===== src/rtl/operand_fetch_stage.sv =====
// Register-read stage between decode and execute: forwards same-cycle writeback,
// tracks pending destination writes in a scoreboard and stalls on RAW/WAW hazards.
module operand_fetch_stage #(
  parameter int REG_NUMBER    = 32,
  parameter int DATA_WIDTH    = 32,
  parameter int PAYLOAD_WIDTH = 64,
  localparam int AW           = $clog2(REG_NUMBER)
) (
  input  logic                     clk,
  input  logic                     rst,
  input  logic                     inValid,
  output logic                     inReady,
  input  logic [AW-1:0]            inRs1Addr,
  input  logic [AW-1:0]            inRs2Addr,
  input  logic                     inRs1Used,
  input  logic                     inRs2Used,
  input  logic [AW-1:0]            inRdAddr,
  input  logic                     inRdWrite,
  input  logic [PAYLOAD_WIDTH-1:0] inPayload,
  output logic [AW-1:0]            rfRs1Addr,
  output logic [AW-1:0]            rfRs2Addr,
  input  logic [DATA_WIDTH-1:0]    rfRs1Data,
  input  logic [DATA_WIDTH-1:0]    rfRs2Data,
  input  logic                     wbEnable,
  input  logic [AW-1:0]            wbAddr,
  input  logic [DATA_WIDTH-1:0]    wbData,
  output logic                     outValid,
  input  logic                     outReady,
  output logic [DATA_WIDTH-1:0]    outRs1Data,
  output logic [DATA_WIDTH-1:0]    outRs2Data,
  output logic [AW-1:0]            outRdAddr,
  output logic                     outRdWrite,
  output logic [PAYLOAD_WIDTH-1:0] outPayload,
  input  logic                     flush
);

  localparam logic [AW-1:0]         ZERO_ADDR = {AW{1'b0}};
  localparam logic [REG_NUMBER-1:0] ONE_HOT0  = {{(REG_NUMBER-1){1'b0}}, 1'b1};

  logic [REG_NUMBER-1:0] scoreboard;
  logic [REG_NUMBER-1:0] sb_next;
  logic [REG_NUMBER-1:0] clr_mask;
  logic [REG_NUMBER-1:0] set_mask;
  logic                  issue;
  logic                  issue_write;
  logic                  capture;
  logic                  hazard;
  logic [DATA_WIDTH-1:0] op1;
  logic [DATA_WIDTH-1:0] op2;

  // A register is pending if an older write is outstanding and not landing now,
  // or if the instruction leaving this cycle is about to claim it.
  function automatic logic pending(
    input logic [AW-1:0]         r,
    input logic [REG_NUMBER-1:0] sb,
    input logic                  wb_en,
    input logic [AW-1:0]         wb_a,
    input logic                  iss_wr,
    input logic [AW-1:0]         iss_rd
  );
    pending = (r != ZERO_ADDR) &&
              ((sb[r] && !(wb_en && (wb_a == r))) || (iss_wr && (iss_rd == r)));
  endfunction

  function automatic logic [DATA_WIDTH-1:0] select_operand(
    input logic [AW-1:0]         addr,
    input logic                  wb_en,
    input logic [AW-1:0]         wb_a,
    input logic [DATA_WIDTH-1:0] wb_d,
    input logic [DATA_WIDTH-1:0] rf_d
  );
    if (addr == ZERO_ADDR) begin
      select_operand = {DATA_WIDTH{1'b0}};
    end else if (wb_en && (wb_a == addr)) begin
      select_operand = wb_d;
    end else begin
      select_operand = rf_d;
    end
  endfunction

  assign rfRs1Addr = inRs1Addr;
  assign rfRs2Addr = inRs2Addr;

  // Handshake and hazard detection.
  always_comb begin
    issue       = outValid && outReady;
    issue_write = issue && outRdWrite;
    hazard = (inRs1Used && pending(inRs1Addr, scoreboard, wbEnable, wbAddr, issue_write, outRdAddr))
          || (inRs2Used && pending(inRs2Addr, scoreboard, wbEnable, wbAddr, issue_write, outRdAddr))
          || (inRdWrite && pending(inRdAddr,  scoreboard, wbEnable, wbAddr, issue_write, outRdAddr));
    inReady = !flush && !hazard && (!outValid || outReady);
    capture = inValid && inReady;
  end

  // Operand resolution with writeback bypass.
  always_comb begin
    op1 = select_operand(inRs1Addr, wbEnable, wbAddr, wbData, rfRs1Data);
    op2 = select_operand(inRs2Addr, wbEnable, wbAddr, wbData, rfRs2Data);
  end

  // Scoreboard update: set is applied after clear so it wins on a shared address.
  always_comb begin
    clr_mask = (wbEnable && (wbAddr != ZERO_ADDR)) ? (ONE_HOT0 << wbAddr) : {REG_NUMBER{1'b0}};
    set_mask = (issue_write && (outRdAddr != ZERO_ADDR)) ? (ONE_HOT0 << outRdAddr)
                                                         : {REG_NUMBER{1'b0}};
    sb_next  = flush ? {REG_NUMBER{1'b0}} : (((scoreboard & ~clr_mask) | set_mask) & ~ONE_HOT0);
  end

  // Scoreboard register.
  always_ff @(posedge clk or negedge rst) begin
    if (!rst) begin
      scoreboard <= {REG_NUMBER{1'b0}};
    end else begin
      scoreboard <= sb_next;
    end
  end

  // Output holding register: flush kills, capture loads, issue alone empties.
  always_ff @(posedge clk or negedge rst) begin
    if (!rst) begin
      outValid   <= 1'b0;
      outRs1Data <= {DATA_WIDTH{1'b0}};
      outRs2Data <= {DATA_WIDTH{1'b0}};
      outRdAddr  <= ZERO_ADDR;
      outRdWrite <= 1'b0;
      outPayload <= {PAYLOAD_WIDTH{1'b0}};
    end else if (flush) begin
      outValid <= 1'b0;
    end else if (capture) begin
      outValid   <= 1'b1;
      outRs1Data <= op1;
      outRs2Data <= op2;
      outRdAddr  <= inRdAddr;
      outRdWrite <= inRdWrite;
      outPayload <= inPayload;
    end else if (issue) begin
      outValid <= 1'b0;
    end else begin
      outValid <= outValid;
    end
  end

endmodule


===== config.mk =====
export PLATFORM = ihp-sg13g2
export DESIGN_NAME = operand_fetch_stage
export DESIGN_NICKNAME = d
export VERILOG_FILES = /design/src/rtl/operand_fetch_stage.sv
export SDC_FILE = /design/constraint.sdc
export NUM_CORES = 1
export LEC_CHECK = 0
export BUFFER_PORTS_ARGS = -buffer_cell sg13g2_buf_2
export CAP_MARGIN = 15
export CORE_MARGIN = 20
export CORE_UTILIZATION = 44
export DETAILED_ROUTE_END_ITERATION = 7
export GPL_ROUTABILITY_DRIVEN = 0
export HOLD_SLACK_MARGIN = 0.05
export PLACE_DENSITY = 0.69
export SLEW_MARGIN = 20
export SYNTH_ARGS = -nofsm -noshare
export SYNTH_HDL_FRONTEND = slang
export SYNTH_SLANG_ARGS = --single-unit

===== constraint.sdc =====
create_clock -name clk -period 2.8 [get_ports clk]
set_input_delay 0.28 -clock clk [delete_from_list [all_inputs] [get_ports clk]]
set_output_delay 0.28 -clock clk [all_outputs]
set_load 0.1 [all_outputs]

==> results of run 1 <==
## cell type report
type	count	area, um^2
clock buffers	49	1500
clock inverters	6	32.7
repair buffers	436	3800
fillers	1976	15900
inverters	14	76.2
flip-flops and latches	166	8130
multi-input cells	599	7230
## flip-flops by register name (all words and copies together) (netlist names)
| signal | count |
|---|---|
| outValid | 1 |
| outRs2Data | 32 |
| outRdAddr | 5 |
| outPayload | 64 |
| outRdWrite | 1 |
| scoreboard | 31 |
| outRs1Data | 32 |
## cells by family after synthesis
group | Yosys count | synth area share (%)
DFF | 166 | 48.9
muxes | 167 | 20.2
buffers and inverters | 100 | 7.70
AOI/OAI and AO/OA | 110 | 6.45
and+or+nand+nor | 296 | 14.5
xor gates and xnor gates | 26 | 2.27
## metrics by stage
step | power (mW) | instances
finish | 9.57 | 1270
detailed placement | 7.09 | 1215
global placement | 7.07 | 1215
global route | 9.82 | 1270
CTS | 9.60 | 1270
floorplan | 6.38 | 865
## cell usage after synthesis
library cell,count,area [um^2]
nor4_1,7,76.2
xor2_1,19,276
and4_1,2,29.0
nand4_1,4,43.5
buf_4,10,145
nor2b_1,17,154
mux2_1,150,2720
buf_8,16,377
nor3_1,13,118
and3_1,3,38.1
mux4_1,17,648
buf_1,44,319
buf_16,6,272
xnor2_1,7,102
nand3b_1,3,38.1
nand2b_1,10,90.7
nor4_2,4,87.1
o21ai_1,6,54.4
or4_1,1,14.5
buf_2,10,90.7
nand3_1,13,118
or2_1,2,18.1
a22oi_1,34,369
inv_1,14,76.2
nand2_1,164,1190
dfrbpq_1,166,8130
nor2_1,48,348
a221oi_1,2,29.0
a21o_1,1,12.7
a21oi_1,67,608
and2_1,5,45.4
## worst max path at each step
stage	start	endpoint	slack (ns)
2_1_floorplan	outRdAddr[4]	inReady	0.41
3_3_place_gp	inRdAddr[1]	outPayload[29]	0.52
3_5_place_dp	inRs2Addr[0]	outPayload[29]	0.48
4_1_cts	outRdAddr[4]	inReady	0.52
5_1_grt	outRdAddr[4]	inReady	0.40
6_report	outRdAddr[4]	inReady	0.51
## where the power goes
| part | switching [mW] | internal [mW] |
|---|---|---|
| logic | 2.31 | 0.724 |
| clock network | 0.802 | 1.70 |
| registers | 0.188 | 3.85 |
| total | 3.30 | 6.27 |
## worst register-to-register path, delay by kind of cell (launching register included)
kind | cells | stage delay, ns
AO/OA/AOI/OAI | 2 | 0.34
multiplexers | 1 | 0.18
AND/OR/NAND/NOR | 3 | 0.42
buffers and inverters | 5 | 0.83
flip-flops | 1 | 0.24
## routing by layer
layer   track usage, %  vias up
Metal5           0.214        -
Metal4          0.0240       11
Metal3            16.6      221
Metal2            26.1     3674
Metal1               -     3935
==> impl_results.md, run 1 <==
- Outcome: complete, but fails checks
- Failing checks: fanout limit
- CP Depth: 8
- N_taps: 0
- First-pass GRT wire length: around 64 mm
- Reg-to-reg slack, setup: a little under 0.7 ns
- Dpl hpwl: between 30 and 40 mm
- Worst Path Required: 2.52 ns
- Metal4 Routed Length: approximately 1.4 mm
- Root buf cell: buf_8
- Yosys warning count: 1
- Bufs and invs on worst path: 3
- CTS resizes: 0
- CP max-delay cell: dfrbpq_1
- Post-Synthesis Cells: about 870
- Core Region: 0.0367 mm^2
- Max stage delay on crit path: approximately 0.24 ns
- DR WL/cell: 35.4 um
- Worst Setup End Kind: primary output
- Drt pass-1 iters: 4
- Worst R2R End: outRs2Data[26]
- Number of synthesized register bits: 166
- Layout cell share with drive strength beyond 1: between 30% and 40%
- Pre-CTS WS: between 0.4 and 0.5 ns
- Mapped Nets: 1054
- Initial Util: 45.4%
- Reg2reg start: outRdAddr[4]
- Die W: about 230 um
- Crit-path cells: buf_1 > inv_1 > a22oi_1 > nand4_1 > and4_1 > a221oi_1 > nor3_1 > buf_2
- Post-synth cell types: 31
- WL final: 45.0 mm
- Fin area: approximately 0.021 mm^2
- WHS Endpoint: outPayload[40]
- Top Metal Used: Metal5
- Gr ovfl total: 0
- CTS tree: built
- Vias: approximately 7.8k
- Hold Startpoint: inPayload[40]
- Ant. Diodes: 0
- Die area: roughly 0.055 mm^2
- CP startpoint kind: flop
- Final cycle utilization of the critical path: between 80% and 90%
- WP data arrival: between 2 and 2.5 ns
- GRT Total Usage: approximately a tenth
- Fin. max-slew vios: 0
- Final Skew: 0.00907 ns
- Area grow syn2layout: 24.8%
- Number of core rows: 50
- Final hold vios: 0
- Largest net degree at the start of global routing: 17
- Hold WC Path Type: in2reg
- Max-fanout violation count: 1
- CP max FO: 5
- Clk buf depth: 3
- Most frequent cells in the layout: 340 x buf_2, 166 x dfrbpq_1, 164 x nand2_1
- Path depth of the worst reg2reg path: 11
- Clock-pin slew on the worst setup and hold paths: 0.03 ns
- Final setup violation count: 0
- CTS sink cnt: around 170
- Initial antenna violation count: 0
- Syn Std Cell Area: 0.0166 mm^2
- Crit path kind: reg2out
- Number of nets in the layout: 1455
- Post-CTS setup buffer count: 0
- I/O pin total: around 340
- Max VDD drop: just under 10 mV
- # port buffers: approximately 330
- Worst Hold Path Cells: 2
- Worst-Margin Slew: 0.396 ns
- Clock latency on the worst-skew pair: ~0.37 ns
- Metal3 wire length: a little over 20 mm
- Via density: 6.17
- Placement Cell Area: roughly 0.019 mm^2
- Final setup TNS: 0 ns
- Final min period: around 2.3 ns
- Vias in the first global route: 8044
- Routed Antenna Nets: 0
- DR iter-0 viols: about 440
- Total CTS buffers: 49
- Peak Freq: ~440 MHz
- Mean Syn Cell Area: 19.2 um^2
- Number of remaining DRC errors: 0
- Max_slew headroom: between 80% and 90%
- Core Util, Final: between 50% and 60%
- Power per cell area: approximately 460 mW/mm^2
- RSZ-0062 raised after global routing: no
- Sequential-to-total area share from yosys stat: between 40 and 50%
- Die Y: 234 um
- Worst Setup Slack, final: ~0.5 ns
- H-tree Lvls: 5
- WL Metal2: between 20 and 25 mm
- Leak: roughly 1100 nW
- Hold_buf cts: 0
- # Max-Cap Violations: 0
- Most common cell after layout, fill and taps aside: buf_2
- Delay-heaviest family, CP: buffers and inverters
- WHS: between 0.09 and 0.1 ns
Power figures use the tool's default switching activity.
==> run 2: changes to the inputs <==
--- a/config.mk
+++ b/config.mk
@@ -12,7 +12,7 @@
 export DETAILED_ROUTE_END_ITERATION = 7
 export GPL_ROUTABILITY_DRIVEN = 0
 export HOLD_SLACK_MARGIN = 0.05
-export PLACE_DENSITY = 0.69
+export PLACE_DENSITY = 0.72
 export SLEW_MARGIN = 20
 export SYNTH_ARGS = -nofsm -noshare
 export SYNTH_HDL_FRONTEND = slang
==> constraint.sdc (replaced) <==
create_clock -name clk -period 1.99 [get_ports clk]
set_input_delay 0.199 -clock clk [delete_from_list [all_inputs] [get_ports clk]]
set_output_delay 0.199 -clock clk [all_outputs]
set_load 0.1 [all_outputs]
==> impl_results.md, run 2 (same netlist as run 1, synthesis figures left out) <==
- Outcome: complete, but fails checks (unchanged)
- Failing checks: fanout limit (unchanged)
- Final cycle utilization of the critical path: a little over nine tenths
- Clock-pin slew on the worst setup and hold paths: 0.03 ns (about the same)
- I/O pin total: 335 (unchanged)
- Worst-Margin Slew: 0.421 ns (was 0.396 ns)
- Max-fanout violation count: 1 (unchanged)
- Most frequent cells in the layout: 348 x buf_2, 165 x dfrbpq_1, 164 x nand2_1 (was 340 x buf_2, 166 x dfrbpq_1, 164 x nand2_1)
- Final setup violation count: 0 (unchanged)
- Crit-path cells: nand3_1 > buf_4 > nor4_1 > nand3_1 > and2_1 > a221oi_1 > buf_1 > nor3_2 > buf_16 (was buf_1 > inv_1 > a22oi_1 > nand4_1 > and4_1 > a221oi_1 > nor3_1 > buf_2)
- Final Skew: 0.00906 ns (was 0.00907 ns)
- WHS Endpoint: outValid (was outPayload[40])
- N_taps: 0 (unchanged)
- Largest net degree at the start of global routing: 17 (unchanged)
- Final cell count without fillers: 1393 (was 1270)
- Max reg flops: 64 (unchanged)
- Hold Startpoint: outReady (was inPayload[40])
- DR WL/cell: 34.1 um (was 35.4 um)
- GRT Total Usage: 11.0% (was 10.5%)
- WP data arrival: 1.71 ns (was 2.01 ns)
- Hold WC Path Type: in2reg (unchanged)
- Final min period: 1.91 ns
- Core Region: 0.0367 mm^2 (unchanged)
- Max stage delay on crit path: 0.22 ns (was 0.24 ns)
- Vias: 8434 (was 7841)
- Reg-to-reg slack, setup: 0.17 ns (was 0.68 ns)
- CTS tree: built (unchanged)
- Delay-heaviest family, CP: simple AND/OR/NAND/NOR gates (was buffers and inverters)
- Fin. max-slew vios: 0 (unchanged)
- Number of remaining DRC errors: 0 (unchanged)
- Dpl hpwl: 36.8 mm (was 36.9 mm)
- Power per cell area: 606 mW/mm^2 (was 461 mW/mm^2)
- Most common cell after layout, fill and taps aside: buf_2 (unchanged)
- Vias in the first global route: 8543 (was 8044)
- Max_slew headroom: 83.2% (was 84.2%)
- Path depth of the worst reg2reg path: 11 (unchanged)
- # port buffers: 334 (unchanged)
- Initial Util: 45.4% (unchanged)
- Placement Cell Area: 0.0199 mm^2 (was 0.0192 mm^2)
- Die Y: 234 um (unchanged)
- Root buf cell: buf_8 (unchanged)
- Number of core rows: 50 (unchanged)
- Via density: 6.05 (was 6.17)
- Drt pass-1 iters: 5 (was 4)
- Area grow syn2layout: 35.7% (was 24.8%)
- Worst Hold Path Cells: 3 (was 2)
- Reg2reg start: outRdAddr[4] (unchanged)
- Peak Freq: around 520 MHz
- Leak: 1070 nW (was 1130 nW)
- CP max-delay cell: dfrbpq_1 (unchanged)
- Worst Setup End Kind: primary output (unchanged)
- First-pass GRT wire length: 67.3 mm (was 63.6 mm)
- Initial antenna violation count: 0 (unchanged)
- Layout cell share with drive strength beyond 1: 30.6% (was 31.0%)
- Biggest regs: outPayload: 64 flops, outRs1Data: 32 flops, outRs2Data: 32 flops (unchanged)
- Switching fraction of total power: 34.6% (was 34.4%)
- Die area: 0.0550 mm^2 (unchanged)
- WL final: 47.4 mm (was 45.0 mm)
- Reg power frac: 41.6% (was 42.2%)
- CP startpoint kind: flop (unchanged)
- Clk buf depth: 3 (unchanged)
- Max VDD drop: 11.6 mV (was 9.82 mV)
- Fin area: 0.0226 mm^2 (was 0.0208 mm^2)
- Worst Path Required: 1.79 ns (was 2.52 ns)
- DR iter-0 viols: 546 (was 444)
- Worst R2R End: outPayload[47] (was outRs2Data[26])
- Crit path top cell by count: nand3_1
- Die W: 234 um (unchanged)
- Psw: 4.74 mW (was 3.30 mW)
- Pwr Total: 13.7 mW (was 9.57 mW)
- Clock Power Share: 26.0% (was 26.2%)
- Crit path kind: reg2out (unchanged)
- Placed cells: 1270 (was 1215)
- Bufs and invs on worst path: 3 (unchanged)
- Pre-CTS WS: -0.392 ns (was 0.484 ns)
- Routed Antenna Nets: 0 (unchanged)
- CTS sink cnt: 166 (unchanged)
- Gr ovfl total: 0 (unchanged)
- Final setup TNS: 0 ns (unchanged)
- Final hold vios: 0 (unchanged)
- Clock latency on the worst-skew pair: 0.37 ns (about the same)
- Int Power: 8.95 mW (was 6.27 mW)
- H-tree Lvls: 5 (unchanged)
- Largest Register: outPayload (unchanged)
- Comb pwr share: 32.4% (was 31.7%)
- Ant. Diodes: 0 (unchanged)
- Number of nets in the layout: 1578 (was 1455)
- Worst Setup Slack, final: 0.0790 ns (was 0.515 ns)
- # Max-Cap Violations: 0 (unchanged)
- CP max FO: 4 (was 5)
- Total CTS buffers: 49 (unchanged)
-- run 2: metal layers --
layer   global-route usage [%]  up-vias  routed length, um
Metal5                       0        -                  0
Metal4                   0.256        0               1870
Metal3                    16.7      265              20500
Metal2                    28.2     3998              25100
Metal1                       -     4171                  -
-- run 2: cell type report --
class | instances | area [um^2]
fillers | 1798 | 14100
flip-flops and latches | 166 | 8130
multi-input cells | 599 | 7240
repair buffers | 559 | 5600
clock buffers | 49 | 1500
inverters | 14 | 76.2
clock inverters | 6 | 32.7
-- run 2: worst reg2reg max path, stage by stage (launching register included) --
cell	delay [ns]
dfrbpq_1	0.24
nor2b_1	0.11
nor4_2	0.12
nand4_1	0.17
and4_1	0.13
a221oi_1	0.22
buf_1	0.14
nor4_2	0.05
buf_8	0.11
buf_8	0.09
buf_2	0.13
mux2_1	0.18
-- run 2: power by group through the flow --
stage                     logic (mW)  clock network [mW]  registers [mW]
final                           4.43                3.56            5.70
after global routing            4.56                3.75            5.75
after CTS                       4.41                3.56            5.68
after detailed placement        4.31                   0            5.71
after global placement          4.30                   0            5.69
after floorplan                0.889                   0            8.09
-- run 2: repair_timing --
action | in CTS | in global routing
gates resized for setup | 0 | 1
setup buffers | 1 | 2
setup endpoints to repair | 126 | 1
pin swaps | 1 | 2
hold buffers | 65 | 0
endpoints found under the hold margin | 65 | 0
-- run 2: worst max-delay path by stage --
stage                 startpoint             end  slack [ns]  depth (start not counted)
global placement    inRs1Addr[0]  outRs1Data[11]       -0.31                         11
global route        outRdAddr[3]         inReady       -0.03                          8
detailed placement  inRs1Addr[0]  outRs1Data[10]       -0.39                         11
CTS                   outRdWrite         inReady        0.05                          8
floorplan           outRdAddr[1]   outRs1Data[0]        0.05                         11
finish                outRdWrite         inReady        0.08                          9
-- run 2: through the flow --
stage          hold slack, ns  utilization (%)
4_1_cts                0.0622             61.5
2_1_floorplan           0.296                -
5_1_grt                0.0638             61.6
6_report               0.0758             61.6
3_3_place_gp            0.308             54.4
3_5_place_dp            0.308             54.4
==> run 3: changes to the inputs <==
--- a/config.mk
+++ b/config.mk
@@ -5,14 +5,14 @@
 export SDC_FILE = /design/constraint.sdc
 export NUM_CORES = 1
 export LEC_CHECK = 0
-export BUFFER_PORTS_ARGS = -buffer_cell sg13g2_buf_2
 export CAP_MARGIN = 15
 export CORE_MARGIN = 20
 export CORE_UTILIZATION = 44
 export DETAILED_ROUTE_END_ITERATION = 7
+export DONT_BUFFER_PORTS = 1
 export GPL_ROUTABILITY_DRIVEN = 0
 export HOLD_SLACK_MARGIN = 0.05
-export PLACE_DENSITY = 0.72
+export PLACE_DENSITY = 0.59
 export SLEW_MARGIN = 20
 export SYNTH_ARGS = -nofsm -noshare
 export SYNTH_HDL_FRONTEND = slang
==> constraint.sdc (replaced) <==
create_clock -name clk -period 2.17 [get_ports clk]
set_input_delay 0.217 -clock clk [delete_from_list [all_inputs] [get_ports clk]]
set_output_delay 0.217 -clock clk [all_outputs]
set_load 0.1 [all_outputs]
==> impl_results.md, run 3 (same netlist as run 1, synthesis figures left out) <==
- Final Skew: 0.0131 ns (was 0.00906 ns)
- Routed Antenna Nets: 0 (unchanged)
- Clock-pin slew on the worst setup and hold paths: 0.03 ns (about the same)
- # Max-Cap Violations: 0 (unchanged)
- Biggest regs: outPayload: 64 flops, outRs1Data: 32 flops, outRs2Data: 32 flops (unchanged)
- Number of core rows: 50 (unchanged)
- Hold WC Path Type: in2async (was in2reg)
- Multi-input gate area: 0.00724 mm^2 (unchanged)
- Vias: 7129 (was 8434)
- Path depth of the worst reg2reg path: 11 (unchanged)
- Area grow syn2layout: 16.1% (was 35.7%)
- Via density: 7.06 (was 6.05)
- Critical Path Source: scoreboard[21] (was outRdWrite)
- Power per cell area: 611 mW/mm^2 (was 606 mW/mm^2)
- Worst-Margin Slew: 0.577 ns (was 0.421 ns)
- Outcome: complete, but fails checks (unchanged)
- Number of nets in the layout: 1195 (was 1578)
- FF+latch area: 0.00813 mm^2 (about the same)
- Die area: 0.0550 mm^2 (unchanged)
- Int Power: 7.79 mW (was 8.95 mW)
- CP startpoint kind: flop (unchanged)
- Failing checks: hold timing, fanout limit (was fanout limit)
- Ant. Diodes: 0 (unchanged)
- Max reg flops: 64 (unchanged)
- Layout cell share with drive strength beyond 1: 7.33% (was 30.6%)
- Dpl hpwl: 32.4 mm (was 36.8 mm)
- H-tree Lvls: 5 (unchanged)
- RSZ-0062 raised after global routing: no
- Initial Util: 45.4% (unchanged)
- N_taps: 0 (unchanged)
- Reg power frac: 63.5% (was 41.6%)
- Final cycle utilization of the critical path: 92.1%
- Worst R2R End: outRs1Data[18] (was outPayload[47])
- Initial antenna violation count: 0 (unchanged)
- Reg-to-reg slack, setup: 0.17 ns (about the same)
- CP Capture Point: outRs1Data[18] (was inReady)
- Pwr Total: 11.8 mW (was 13.7 mW)
- WL final: 43.0 mm (was 47.4 mm)
- Vias in the first global route: 7115 (was 8543)
- Final min period: ~2.0 ns
- Clk buf depth: 3 (unchanged)
- Gr ovfl total: 0 (unchanged)
- Die W: 234 um (unchanged)
- Total CTS buffers: 49 (unchanged)
- Fin area: 0.0193 mm^2 (was 0.0226 mm^2)
- First-pass GRT wire length: 59.9 mm (was 67.3 mm)
- DR WL/cell: 42.5 um (was 34.1 um)
- Number of remaining DRC errors: 0 (unchanged)
- Final hold vios: 8 (was 0)
- Crit path kind: reg2reg (was reg2out)
- Max-fanout violation count: 1 (unchanged)
- CP max FO: 7 (was 4)
- WP data arrival: 2.24 ns (was 1.71 ns)
- Most common cell after layout, fill and taps aside: dfrbpq_1 (was buf_2)
- Most frequent cells in the layout: 166 x dfrbpq_1, 164 x nand2_1, 150 x mux2_1 (was 348 x buf_2, 165 x dfrbpq_1, 164 x nand2_1)
- Final setup violation count: 0 (unchanged)
- Worst Setup End Kind: flop (was primary output)
- WHS: -0.0117 ns (was 0.0758 ns)
- Comb pwr share: 9.2% (was 32.4%)
- Worst Path Required: 2.41 ns (was 1.79 ns)
- Largest net degree at the start of global routing: 154 (was 17)
- Drt pass-1 iters: 4 (was 5)
- Reg2reg start: scoreboard[21] (was outRdAddr[4])
- CTS sink cnt: 166 (unchanged)
- Largest Register: outPayload (unchanged)
- Die Y: 234 um (unchanged)
- Fin. max-slew vios: 0 (unchanged)
- Leak: 1240 nW (was 1070 nW)
- Max VDD drop: 11.0 mV (was 11.6 mV)
- # port buffers: 0 (was 334)
- Psw: 4.02 mW (was 4.74 mW)
- CTS tree: built (unchanged)
- Switching fraction of total power: 34.0% (was 34.6%)
- I/O pin total: 335 (unchanged)
- DR iter-0 viols: 499 (was 546)
- Max_slew headroom: 77.0% (was 83.2%)
- Placement Cell Area: 0.0161 mm^2 (was 0.0199 mm^2)
- Peak Freq: about 500 MHz
- Root buf cell: buf_8 (unchanged)
- Core Region: 0.0367 mm^2 (unchanged)
- Filler Cell Count: 1927 (was 1798)
- GRT Total Usage: 9.79% (was 11.0%)
- Clock Power Share: 27.3% (was 26.0%)
- Clock latency on the worst-skew pair: 0.37 ns (about the same)
[run 3: critical path: stages (launching register included)]
cell and delay (ns):
dfrbpq_1 0.22, mux4_1 0.21, mux2_1 0.13, nor3_1 0.09, nor4_1 0.06, a21o_1 0.17, nor4_2 0.22, buf_8 0.14
buf_2 0.13, buf_2 0.17, buf_2 0.17, mux2_1 0.18
[run 3: per-layer routing]
metal | vias up | GRT usage (%) | wire length (um)
Metal2 | 3520 | 25.3 | 23400
Metal4 | 2 | 0.160 | 1240
Metal1 | 3410 | - | -
Metal5 | - | 0 | 13
Metal3 | 197 | 14.9 | 18300
[run 3: power groups by stage]
stage          Clock, mW  Sequential [mW]  Combinational (mW)
2_1_floorplan          0             7.42               0.815
4_1_cts             3.25             7.51                1.06
3_5_place_dp           0             7.54               0.938
3_3_place_gp           0             7.54               0.920
6_report            3.22             7.50                1.09
5_1_grt             3.39             7.57                1.16
[run 3: worst min path at each step]
stage / end / start / slack, ns
2_1_floorplan: scoreboard[13] / scoreboard[13] / 0.30
3_3_place_gp: scoreboard[27] / scoreboard[27] / 0.33
3_5_place_dp: scoreboard[2] / flush / 0.33
4_1_cts: outRs1Data[24] / wbData[24] / 0.05
5_1_grt: outRs1Data[5] / wbData[5] / 0.05
6_report: outPayload[54] / rst / -0.01
[run 3: stage by stage]
| step | utilization, % | setup slack [ns] | std cells | hold slack [ns] | setup TNS, ns |
|---|---|---|---|---|---|
| floorplan | - | 0.233 | 865 | 0.301 | 0 |
| global placement | 43.9 | 0.0465 | 847 | 0.329 | 0 |
| detailed placement | 43.9 | -0.0133 | 847 | 0.331 | -0.0756 |
| CTS | 52.2 | 0.108 | 994 | 0.0507 | 0 |
| global route | 52.7 | 0.0110 | 1010 | 0.0500 | 0 |
| finish | 52.7 | 0.171 | 1010 | -0.0117 | 0 |
[run 3: final cells by class]
class | count | share of cell area [%]
sequential | 166 | 42.1
inverter | 14 | 0.394
clock inverter | 6 | 0.169
timing repair buffer | 176 | 12.1
multi-input combinational | 599 | 37.5
clock buffer | 49 | 7.78
[run 3: what timing repair did]
action	CTS	global route
gates resized for setup	0	5
setup buffers	0	3
hold endpoints to repair	129	9
setup endpoints to repair	0	8
hold buffers	92	6
